File: config.mk
export PLATFORM = ihp-sg13g2
export DESIGN_NAME = int_controller
export DESIGN_NICKNAME = d
export VERILOG_FILES = /design/src/rtl/int_controller.sv
export SDC_FILE = /design/constraint.sdc
export NUM_CORES = 1
export LEC_CHECK = 0
export BUFFER_PORTS_ARGS = -buffer_cell sg13g2_buf_2
export CAP_MARGIN = 20
export CORE_AREA = 25 25 116 119
export CTS_CLUSTER_SIZE = 5
export DETAILED_ROUTE_END_ITERATION = 10
export DIE_AREA = 0 0 141 144
export PLACE_DENSITY = 0.78
export SYNTH_ARGS = -nofsm -noshare
export SYNTH_HDL_FRONTEND = slang
export SYNTH_SLANG_ARGS = --single-unit
File: constraint.sdc
create_clock -name i_Clk -period 0.8 [get_ports i_Clk]
set_input_delay 0.16 -clock i_Clk [delete_from_list [all_inputs] [get_ports i_Clk]]
set_output_delay 0.16 -clock i_Clk [all_outputs]
set_load 0.005 [all_outputs]
File: src/rtl/int_controller.sv
// Four-source interrupt controller: synchronized sources, per-source trigger mode,
// enables with fixed priority, request/attend/complete handshake with RETI tail-chaining.
module int_controller #(
  parameter int unsigned SYNC_STAGES = 2,
  parameter int unsigned BUS_WIDTH   = 32
) (
  input  logic                 i_Clk,
  input  logic                 i_Rst_n,
  input  logic [3:0]           i_IrqSrc,
  input  logic                 i_IntAckAttended,
  input  logic                 i_IntAckComplete,
  output logic                 o_IntRequest,
  output logic [1:0]           o_IntNumber,
  output logic                 o_IntPending,
  input  logic                 i_RegWrEn,
  input  logic                 i_RegRdEn,
  input  logic [1:0]           i_RegAddr,
  input  logic [BUS_WIDTH-1:0] i_RegWrData,
  output logic [BUS_WIDTH-1:0] o_RegRdData
);

  localparam logic [1:0] ST_IDLE    = 2'd0;
  localparam logic [1:0] ST_REQ     = 2'd1;
  localparam logic [1:0] ST_SERVICE = 2'd2;

  localparam logic [1:0] ADDR_IER = 2'd0;
  localparam logic [1:0] ADDR_IPR = 2'd1;
  localparam logic [1:0] ADDR_ITR = 2'd2;
  localparam logic [1:0] ADDR_ISR = 2'd3;

  logic [SYNC_STAGES-1:0][3:0] sync_q, sync_d;
  logic [3:0]           dly_q, dly_d;
  logic [3:0]           pend_q, pend_d;
  logic [3:0]           ien_q, ien_d;
  logic                 gie_q, gie_d;
  logic [3:0]           itr_q, itr_d;
  logic [1:0]           state_q, state_d;
  logic [1:0]           num_q, num_d;
  logic [1:0]           isn_q, isn_d;
  logic                 ipend_q, ipend_d;
  logic [BUS_WIDTH-1:0] rd_q, rd_d;

  logic [3:0] synced, hw_set, sw_clr, ack_clr, eligible;
  logic [1:0] winner;
  logic       unused_wr_bits;

  assign unused_wr_bits = ^{i_RegWrData[BUS_WIDTH-1:9], i_RegWrData[7:4]};

  always_comb begin
    sync_d    = '0;
    sync_d[0] = i_IrqSrc;
    for (int unsigned i = 1; i < SYNC_STAGES; i++) begin
      sync_d[i] = sync_q[i-1];
    end
    synced = sync_q[SYNC_STAGES-1];
    dly_d  = synced;
  end

  always_comb begin
    eligible = gie_q ? (pend_q & ien_q) : '0;
    winner   = 2'd0;
    if (eligible[0])      winner = 2'd0;
    else if (eligible[1]) winner = 2'd1;
    else if (eligible[2]) winner = 2'd2;
    else if (eligible[3]) winner = 2'd3;
  end

  // o_IntPending only tracks eligibility while remaining in service, so the
  // source just accepted never shows up as pending in the first service cycle.
  always_comb begin
    state_d = state_q;
    num_d   = num_q;
    isn_d   = isn_q;
    ipend_d = 1'b0;
    ack_clr = '0;
    case (state_q)
      ST_IDLE: begin
        if (|eligible) begin
          num_d   = winner;
          state_d = ST_REQ;
        end
      end
      ST_REQ: begin
        if (i_IntAckAttended) begin
          ack_clr[num_q] = 1'b1;
          isn_d          = num_q;
          state_d        = ST_SERVICE;
        end
      end
      ST_SERVICE: begin
        if (i_IntAckComplete) begin
          if (ipend_q) begin
            ack_clr[num_q] = 1'b1;
            isn_d          = num_q;
          end else begin
            state_d = ST_IDLE;
          end
        end
        if (|eligible) num_d = winner;
        ipend_d = (state_d == ST_SERVICE) && (|eligible);
      end
      default: state_d = ST_IDLE;
    endcase
  end

  // Hardware set is OR-ed in last so it wins over both software and acceptance clears.
  always_comb begin
    hw_set = (itr_q & synced & ~dly_q) | (~itr_q & synced);
    sw_clr = (i_RegWrEn && (i_RegAddr == ADDR_IPR)) ? i_RegWrData[3:0] : '0;
    pend_d = (pend_q & ~(sw_clr | ack_clr)) | hw_set;

    ien_d = ien_q;
    gie_d = gie_q;
    itr_d = itr_q;
    if (i_RegWrEn && (i_RegAddr == ADDR_IER)) begin
      ien_d = i_RegWrData[3:0];
      gie_d = i_RegWrData[8];
    end
    if (i_RegWrEn && (i_RegAddr == ADDR_ITR)) begin
      itr_d = i_RegWrData[3:0];
    end

    rd_d = rd_q;
    if (i_RegRdEn) begin
      rd_d = '0;
      case (i_RegAddr)
        ADDR_IER: begin
          rd_d[8]   = gie_q;
          rd_d[3:0] = ien_q;
        end
        ADDR_IPR: rd_d[3:0] = pend_q;
        ADDR_ITR: rd_d[3:0] = itr_q;
        ADDR_ISR: begin
          rd_d[9]   = (state_q == ST_REQ);
          rd_d[8]   = (state_q == ST_SERVICE);
          rd_d[1:0] = isn_q;
        end
        default: ;
      endcase
    end
  end

  always_ff @(posedge i_Clk or negedge i_Rst_n) begin
    if (!i_Rst_n) begin
      sync_q  <= '0;
      dly_q   <= '0;
      pend_q  <= '0;
      ien_q   <= '0;
      gie_q   <= 1'b0;
      itr_q   <= '1;
      state_q <= ST_IDLE;
      num_q   <= '0;
      isn_q   <= '0;
      ipend_q <= 1'b0;
      rd_q    <= '0;
    end else begin
      sync_q  <= sync_d;
      dly_q   <= dly_d;
      pend_q  <= pend_d;
      ien_q   <= ien_d;
      gie_q   <= gie_d;
      itr_q   <= itr_d;
      state_q <= state_d;
      num_q   <= num_d;
      isn_q   <= isn_d;
      ipend_q <= ipend_d;
      rd_q    <= rd_d;
    end
  end

  assign o_IntRequest = (state_q == ST_REQ);
  assign o_IntNumber  = num_q;
  assign o_IntPending = ipend_q;
  assign o_RegRdData  = rd_q;

endmodule

==> qor.csv, run 1 <==
stage,metric,value,unit
finish,fillers,475,
power,PwrDens,1316,nW/um^2
detailed_routing,via-per-instance ratio,5.205,
synth,Syn. warnings,1,
clock_network,clock root buffer,buf_4,
sta,max-slew violation count,0,
finish,area occupied by multi-input gates,1009,sq um
grt,grt ovf,0,
detailed_routing,wire length per cell,24.21,um
sta,final worst path period share,1.070,
finish,"most common cell after layout, fill and taps aside",dfrbpq_1,
detailed_routing,Starting DRT DRC Count,69,
power,P_leak,291.2,nW
worst_setup_path,Worst EP arrival,970,ps
detailed_routing,via count,1244,
synth,Seq cells post-synth,38,
clock_network,worst skew pair latency,230,ps
grt,global-route wire length before repair,8791,um
sta,Final WS setup,-55.90,ps
sta,Final Hold Viols,0,
synth,Syn Inst Count,171,
floorplanning,initial core utilization,0.3828,
worst_setup_path,Critical Path End Type,register,
finish,post-layout net count,278,
sta,RSZ-0062 raised after global routing,true,
detailed_routing,routed length on Metal4,107,um
synth,Post-Syn Area,3133,sq um
floorplanning,row count,24,
sta,final setup violation count,8,
finish,"commonest non-fill, non-tap cells in the layout","35 x dfrbpq_1, 30 x buf_2, 26 x tielo",
grt,GRT Overall Usage,0.04061,
clock_network,Clock Path Buffers,2,
floorplanning,TAP cells,0,
finish,ant diodes,0,
detailed_routing,first drt pass iteration count,4,
job,max-capacitance violation count,0,
finish,Util after Layout,0.4781,
sta,Worst slew margin,0.9383,
sta,max-fanout violation count,0,
detailed_routing,Max Used Layer,Metal4,
outcome,failing checks,negative setup slack,
floorplanning,core outline area,8187,sq um
finish,area grow syn2layout,24.90,%
worst_hold_path,HP Class,in -> reg,
worst_setup_path,"Max FO, Critical Path",3,
power,peak supply drop,11.05,mV
clock_network,CTS tree,built,
placement,"Cell Area, Placed",3578,sq um
floorplanning,Die W,141,um
placement,I/O Buffers,26,
sta,slew at the pin closest to its max-slew limit,154.7,ps
grt,largest net degree at the start of global routing,9,
worst_setup_path,startpoint types,register,
synth,syn avg cell area,18.32,sq um
synth,"Distinct cells, synth",20,
clock_network,CTS buffer count,9,
placement,GPL Wtd Cong,0.5257,
sta,Period minus WS final,855.9,ps
worst_setup_path,WP data required,910,ps
outcome,status,"finished, violations left",
grt,initial antenna violation count,0,
detailed_routing,DRC errors left,0,
clock_network,clk sinks,38,
finish,Seq. cell area,1867,sq um
placement,placed wire-length estimate,4496,um
placement,pre-CTS setup slack,-18.86,ps
sta,Fin Hold WS,85.92,ps
worst_setup_path,CP Class,reg -> reg,
sta,skew final,4.650,ps
detailed_routing,Metal3 routed WL,2713,um
synth,post-synthesis sequential area ratio,0.5942,
finish,"Design Area, Final",3914,sq um
grt,vias in the first global route,1299,
floorplanning,die outline height,144,um
finish,share of layout cells above drive strength 1,0.2259,
floorplanning,die area,20300,sq um
clock_network,H-tree levels,3,
detailed_routing,Routed WL,5785,um
power,total design power,5.149,mW
clock_network,clk slew on worst S/H paths,40,ps
floorplanning,Top Ports,80,
detailed_routing,Metal2 Wirelength,2964,um
detailed_routing,Antenna Nets Post-Route,0,
sta,FMAX,1.168,GHz
==> metal layers <==
| metal | global-route usage | up-vias |
|---|---|---|
| Metal4 | 0 | 0 |
| Metal1 | - | 687 |
| Metal2 | 0.09492 | 536 |
| Metal3 | 0.06973 | 21 |
| Metal5 | 0 | - |
==> logic make-up (layout without fill, tap and decap cells) <==
kind of cell | after synthesis | after routing | share of synthesized area
AO/OA/AOI/OAI | 36 | 36 | 0.1157
buffers and inverters | 40 | 83 | 0.08745
flip-flops | 38 | 38 | 0.5942
multiplexers | 11 | 11 | 0.07644
other | 1 | 26 | 0.002316
AND/OR/NAND/NOR | 45 | 45 | 0.1239
==> final timing paths <==
check	cells after the start	slack (ps)	startpoint	end
setup / recovery	5	-60	state_q[0]	isn_q[1]
hold / removal	2	90	i_RegWrData[3]	itr_q[3]
setup reg to reg	5	-60	state_q[0]	isn_q[1]
hold reg to reg	0	200	sync_d[5]	dly_d[1]
max in group asynchronous	3	420	i_Rst_n	state_q[1]
min in group asynchronous	1	170	i_Rst_n	dly_d[1]
==> flip-flops by register name (all words and copies together) (netlist names) <==
register,count
state_q,2
o_IntNumber,2
o_RegRdData,6
dly_d,4
ien_q,4
o_IntPending,1
dly_q,4
pend_q,4
sync_d,4
isn_q,2
gie_q,1
itr_q,4
==> worst max-delay path: stages, from the launching register on <==
cell      delay (ps)
dfrbpq_2         200
buf_1             90
nand3b_1         120
o21ai_1           60
buf_2            120
mux2_1           160
==> what timing repair did <==
item / 4_1_cts / 5_1_grt
setup buffers: 5 / 2
setup endpoints to repair: 4 / 13
endpoints found under the hold margin: 0 / 4
resized for setup: 5 / 5
pin swaps: 3 / 2
hold buffers: 0 / 4
==> per-stage QoR <==
stage | cells | setup TNS, ps
detailed placement | 212 | -66.76
CTS | 233 | -180.4
global placement | 212 | 0
finish | 239 | -291.9
floorplan | 196 | -31.95
global route | 239 | -829.7
==> Yosys cell counts <==
library cell	n	area share
a21o_1	5	0.020
a21oi_1	8	0.023
a22oi_1	10	0.035
and2_1	3	0.0087
buf_1	27	0.063
buf_2	2	0.0058
dfrbpq_1	38	0.59
inv_1	11	0.019
mux2_1	9	0.052
mux4_1	2	0.024
nand2_1	15	0.035
nand2b_1	14	0.041
nand3_1	1	0.0029
nand3b_1	2	0.0081
nor2_1	4	0.0093
nor2b_1	4	0.012
nor3_2	1	0.0052
o21ai_1	13	0.038
or2_1	1	0.0029
tielo	1	0.0023
==> area by class of cell <==
| cell class | instances | area share |
|---|---|---|
| Clock inverter | 2 | 0.002782 |
| Clock buffer | 14 | 0.04265 |
| Timing Repair Buffer | 56 | 0.1562 |
| Multi-Input combinational cell | 92 | 0.2578 |
| Tie cell | 26 | 0.04822 |
| Sequential cell | 38 | 0.4771 |
| Inverter | 11 | 0.01530 |
==> where the power goes <==
group	switching [mW]	internal, mW
Clock	0.443	0.489
Combinational	0.411	0.578
Sequential	0.202	3.02
Note: power is estimated with default switching activity, not from simulation.
==> run 2, diff against run 1 <==
- ABC_AREA: default -> 1
- CORE_AREA: 25 25 116 119 -> 25 25 117 120
- DIE_AREA: 0 0 141 144 -> 0 0 142 145
- PLACE_DENSITY: 0.78 -> 0.75
- clock period: 0.8 -> 1 ns (I/O delays scaled with it)
==> run 2 against run 1 <==
Against the previous run:
- clock skew grew 2.2 ps
- worst setup slack improved by 150 ps
- the run now ends clean
- largest power group unchanged
- critical path type is now reg -> out
- sequential power shrank 23%
==> qor.csv, run 2 <==
stage,metric,value,unit
synth,mux share of post-synthesis cell area,0.02263,
power,PwrDens,1047,nW/um^2
floorplanning,row count,24,
grt,largest net degree at the start of global routing,9,
sta,Period minus WS final,907.8,ps
worst_setup_path,FF-to-FF path depth,6,
sta,max-slew violation count,0,
grt,initial antenna violation count,0,
synth,"Distinct cells, synth",20,
clock_network,cts hold-fix bufs,0,
power,P_leak,303.5,nW
sta,Final Hold Viols,0,
synth,Syn. warnings,1,
finish,area occupied by multi-input gates,976.1,sq um
sta,Fin Hold WS,61.68,ps
floorplanning,die outline height,145,um
clock_network,cts repair resizes,0,
finish,Seq. cell area,1862,sq um
finish,fin cells,248,
synth,post-synthesis compound-gate area fraction,0.09834,
sta,Final WS setup,92.21,ps
clock_network,clk sinks,38,
clock_network,H-tree levels,3,
clock_network,CTS buffer count,9,
finish,area grow syn2layout,13.40,%
synth,largest family of logic cells by synthesized area,simple AND/OR/NAND/NOR gates,
sta,max-fanout violation count,0,
worst_setup_path,"reg-to-reg slack, setup",110,ps
sta,FMAX,1.102,GHz
floorplanning,die area,20590,sq um
detailed_routing,via-per-instance ratio,5.343,
detailed_routing,wire length per cell,22.89,um
synth,post-synth top area share,0.5804,
synth,Commonest cells post-synth,"38 x dfrbpq_1, 33 x nand2_1, 26 x buf_1, 25 x inv_1, 15 x nor2_1",
clock_network,clock root buffer,buf_4,
sta,RSZ-0062 raised after global routing,false,
finish,"most common cell after layout, fill and taps aside",dfrbpq_1,
grt,global-route wire length before repair,8690,um
detailed_routing,DRC errors left,0,
grt,grt ovf,0,
power,peak supply drop,8.888,mV
worst_setup_path,startpoint types,register,
worst_setup_path,Critical Path End Type,primary output,
sta,slew at the pin closest to its max-slew limit,233.1,ps
worst_setup_path,Worst EP arrival,710,ps
floorplanning,Die W,142,um
sta,skew final,6.832,ps
placement,"Cell Area, Placed",3487,sq um
floorplanning,TAP cells,0,
floorplanning,core outline area,8274,sq um
worst_setup_path,worst flop-to-flop path endpoint,pend_q[2],
synth,most frequent cell after synthesis,dfrbpq_1,
worst_setup_path,CP endpoint,o_IntRequest,
power,total design power,3.809,mW
synth,simple-gate share of the synthesized area,0.1833,
sta,final worst path period share,0.9078,
clock_network,postcts setup bufs,0,
detailed_routing,via count,1325,
synth,synth top area cells,"dfrbpq_1 58%, nand2_1 7.5%, buf_1 5.9%, inv_1 4.2%, a21oi_1 4.0%",
synth,Seq cells post-synth,38,
worst_setup_path,Setup crit start,state_q[1],
detailed_routing,Routed WL,5677,um
synth,Syn Inst Count,204,
synth,syn avg cell area,15.72,sq um
worst_hold_path,HP Class,in -> reg,
worst_setup_path,"Max FO, Critical Path",5,
placement,I/O Buffers,26,
finish,Util after Layout,0.4397,
synth,post-synthesis sequential area ratio,0.5804,
sta,final setup violation count,0,
outcome,status,"complete, no violations",
clock_network,Clock Path Buffers,2,
detailed_routing,first drt pass iteration count,4,
worst_setup_path,WP data required,800,ps
synth,xor/xnor share of the synthesized area,0,
grt,GRT Overall Usage,0.03956,
detailed_routing,Antenna Nets Post-Route,0,
finish,post-layout net count,292,
clock_network,CTS tree,built,
placement,placed wire-length estimate,4633,um
job,max-capacitance violation count,0,
finish,ant diodes,0,
synth,Synth area leader,dfrbpq_1,
placement,GPL Wtd Cong,0.5205,
finish,max reg flops,6,
worst_setup_path,CP Class,reg -> out,
finish,"commonest non-fill, non-tap cells in the layout","38 x dfrbpq_1, 33 x nand2_1, 28 x buf_2",
synth,prevailing post-synth register cell,dfrbpq_1,
finish,"Design Area, Final",3638,sq um
floorplanning,initial core utilization,0.3877,
clock_network,worst skew pair latency,220,ps
finish,fillers,507,
sta,total negative slack,0,ps
synth,Post-Syn Area,3208,sq um
floorplanning,Top Ports,80,
placement,pre-CTS setup slack,56.70,ps
detailed_routing,Starting DRT DRC Count,82,
finish,share of layout cells above drive strength 1,0.1815,
worst_setup_path,Worst R2R Start,state_q[1],
sta,Worst slew margin,0.9070,
clock_network,clk slew on worst S/H paths,40,ps
grt,vias in the first global route,1364,
placement,placed insts,236,
run 2: worst min path at each step:
stage	startpoint	endpoint	slack [ps]	cells after the start
2_1_floorplan	sync_d[4]	dly_d[0]	180	0
3_3_place_gp	sync_d[5]	dly_d[1]	180	0
3_5_place_dp	sync_d[7]	dly_d[3]	180	0
4_1_cts	i_IrqSrc[1]	sync_d[5]	50	1
5_1_grt	i_IrqSrc[1]	sync_d[5]	30	1
6_report	i_IrqSrc[1]	sync_d[5]	60	1
run 2: area by class of cell:
cell class / instances / share of cell area
Multi-Input combinational cell: 110 / 0.2683
Clock inverter: 2 / 0.002993
Timing Repair Buffer: 35 / 0.08379
Tie cell: 26 / 0.05187
Clock buffer: 9 / 0.03591
Inverter: 28 / 0.04539
Sequential cell: 38 / 0.5117
run 2: per-layer routing:
metal	share of wire	GRT usage	routed length, um
Metal3	0.48	0.07202	2707
Metal4	0.029	0	165
Metal5	0	0	0
Metal2	0.49	0.08731	2805
run 2: cell families after synthesis:
group                  after synthesis
AOI/OAI and AO/OA                   33
buffers and inverters               55
DFF                                 38
muxes                                4
other                                1
and+or+nand+nor                     73
run 2: where the power goes:
group / internal (mW) / switching [mW] / total [mW]
Sequential: 2.37 / 0.129 / 2.50
Clock: 0.335 / 0.326 / 0.661
Combinational: 0.268 / 0.381 / 0.649
run 2: worst max-delay path, cell delays in order (launching register included):
cell	delay [ps]
dfrbpq_1	240
inv_4	40
nand2_2	70
inv_1	60
buf_2	80
==> run 3, diff against run 2 <==
- CORE_AREA: 25 25 117 120 -> 25 25 104 107
- DIE_AREA: 0 0 142 145 -> 0 0 129 132
- PLACE_DENSITY: 0.75 -> default
- PLACE_DENSITY_LB_ADDON: default -> 0.2
==> run 3 against run 2 <==
Against the previous run:
- critical path depth is 1 higher
- worst setup slack worse by 8.0 ps
- cell area is 0.40% higher
- hold slack worse by 3.3 ps
- critical path type unchanged
==> qor.csv, run 3 (synthesized netlist as in run 2, its figures left out) <==
stage,metric,value,unit
detailed_routing,first drt pass iteration count,4,
outcome,status,"complete, no violations",
power,P_leak,173.0,nW
worst_setup_path,Setup crit start,state_q[1],
sta,final setup violation count,0,
clock_network,Clock Path Buffers,2,
finish,post-layout net count,293,
clock_network,clock root buffer,buf_4,
sta,Worst slew margin,0.9010,
placement,GPL Wtd Cong,0.5117,
detailed_routing,Starting DRT DRC Count,50,
worst_setup_path,"delay-heaviest family, CP",buffers and inverters,
power,peak supply drop,7.095,mV
worst_setup_path,cells along the critical path,"inv_4, nand2_2, buf_1, inv_1, buf_2",
grt,vias in the first global route,1393,
sta,final worst path period share,0.9158,
sta,skew final,4.100,ps
worst_setup_path,"Max FO, Critical Path",5,
placement,placed wire-length estimate,4645,um
grt,GRT Overall Usage,0.04971,
worst_setup_path,WP data required,800,ps
finish,max reg flops,6,
detailed_routing,via count,1297,
finish,Seq. cell area,1865,sq um
worst_setup_path,worst flop-to-flop path endpoint,o_IntNumber[0],
clock_network,worst skew pair latency,220,ps
placement,"Cell Area, Placed",3498,sq um
worst_setup_path,"reg-to-reg slack, setup",120,ps
worst_setup_path,FF-to-FF path depth,7,
finish,fin cells,249,
worst_setup_path,CP Class,reg -> out,
job,max-capacitance violation count,0,
floorplanning,Die W,129,um
sta,Final Hold Viols,0,
finish,"commonest non-fill, non-tap cells in the layout","36 x dfrbpq_1, 33 x nand2_1, 30 x buf_2",
sta,FMAX,1.092,GHz
power,PwrDens,1050,nW/um^2
finish,area occupied by multi-input gates,976.1,sq um
finish,share of layout cells above drive strength 1,0.1968,
floorplanning,TAP cells,0,
detailed_routing,via-per-instance ratio,5.209,
worst_setup_path,Worst EP arrival,720,ps
floorplanning,die outline height,132,um
finish,ant diodes,0,
worst_setup_path,CP endpoint,o_IntRequest,
clock_network,clk slew on worst S/H paths,40,ps
clock_network,CTS tree,built,
finish,Util after Layout,0.5881,
finish,area grow syn2layout,13.86,%
floorplanning,row count,21,
floorplanning,Top Ports,80,
worst_setup_path,critical path depth,5,
finish,"Design Area, Final",3652,sq um
detailed_routing,Antenna Nets Post-Route,0,
clock_network,CTS buffer count,9,
floorplanning,die area,17030,sq um
sta,slew at the pin closest to its max-slew limit,248.2,ps
detailed_routing,Routed WL,5800,um
worst_setup_path,Worst R2R Start,gie_q,
worst_setup_path,Critical Path End Type,primary output,
sta,Period minus WS final,915.8,ps
detailed_routing,wire length per cell,23.29,um
clock_network,H-tree levels,3,
placement,I/O Buffers,26,
floorplanning,core outline area,6211,sq um
grt,largest net degree at the start of global routing,9,
finish,fillers,362,
sta,total negative slack,0,ps
worst_setup_path,worst path bufs/invs,4,
worst_setup_path,CP peak stage delay,210,ps
clock_network,clk sinks,38,
worst_setup_path,startpoint types,register,
finish,"most common cell after layout, fill and taps aside",dfrbpq_1,
worst_setup_path,crit path max-delay cell type,dfrbpq_2,
detailed_routing,DRC errors left,0,
sta,RSZ-0062 raised after global routing,false,
placement,placed insts,237,
floorplanning,initial core utilization,0.5165,
grt,initial antenna violation count,0,
worst_hold_path,HP Class,in -> reg,
sta,max-slew violation count,0,
sta,max-fanout violation count,0,
grt,global-route wire length before repair,8935,um
grt,grt ovf,0,
run 3: cell count changes in the layout (fill, tap and decap cells not counted), sizes merged:
cell / before / now
buf: 44 / 45
run 3: worst min path at each step:
stage	depth (start not counted)	endpoint	slack (ps)	start
final	1	sync_d[4]	60	i_IrqSrc[0]
after global routing	1	sync_d[5]	20	i_IrqSrc[1]
after CTS	1	sync_d[4]	50	i_IrqSrc[0]
after detailed placement	0	dly_d[0]	190	sync_d[4]
after global placement	0	dly_d[0]	180	sync_d[4]
after floorplan	0	dly_d[0]	180	sync_d[4]
run 3: layout make-up:
class                   count  share of cell area
clock buffers               9             0.03577
repair buffers             36             0.08644
flip-flops and latches     38              0.5107
tie cells                  26             0.05166
clock inverters             2            0.002981
multi-input cells         110              0.2673
inverters                  28             0.04521
run 3: routing by layer:
metal / routed length, um / GRT usage / part of all wire / vias to the layer above
Metal3: 2724 / 0.08382 / 0.47 / 17
Metal5: 0 / 0 / 0 / -
Metal4: 89 / 0 / 0.015 / 0
Metal1: - / - / - / 727
Metal2: 2987 / 0.1181 / 0.52 / 553
run 3: metrics by stage:
| step | total power, mW | hold slack, ps | worst slack (ps) |
|---|---|---|---|
| floorplan | 2.923 | 183.6 | 223.5 |
| global placement | 3.157 | 184.5 | 85.15 |
| detailed placement | 3.172 | 185.8 | 66.29 |
| CTS | 3.849 | 46.17 | 24.22 |
| global route | 4.060 | 24.47 | 8.811 |
| finish | 3.835 | 58.38 | 84.20 |
run 3: what timing repair did:
item	CTS	global route
endpoints found under the setup margin	0	2
resized for setup	0	2
setup buffers	0	1
hold buffers	0	0
run 3: power breakdown:
group	switching [mW]	internal, mW
sequential	0.131	2.38
clock	0.338	0.335
combinational	0.378	0.275
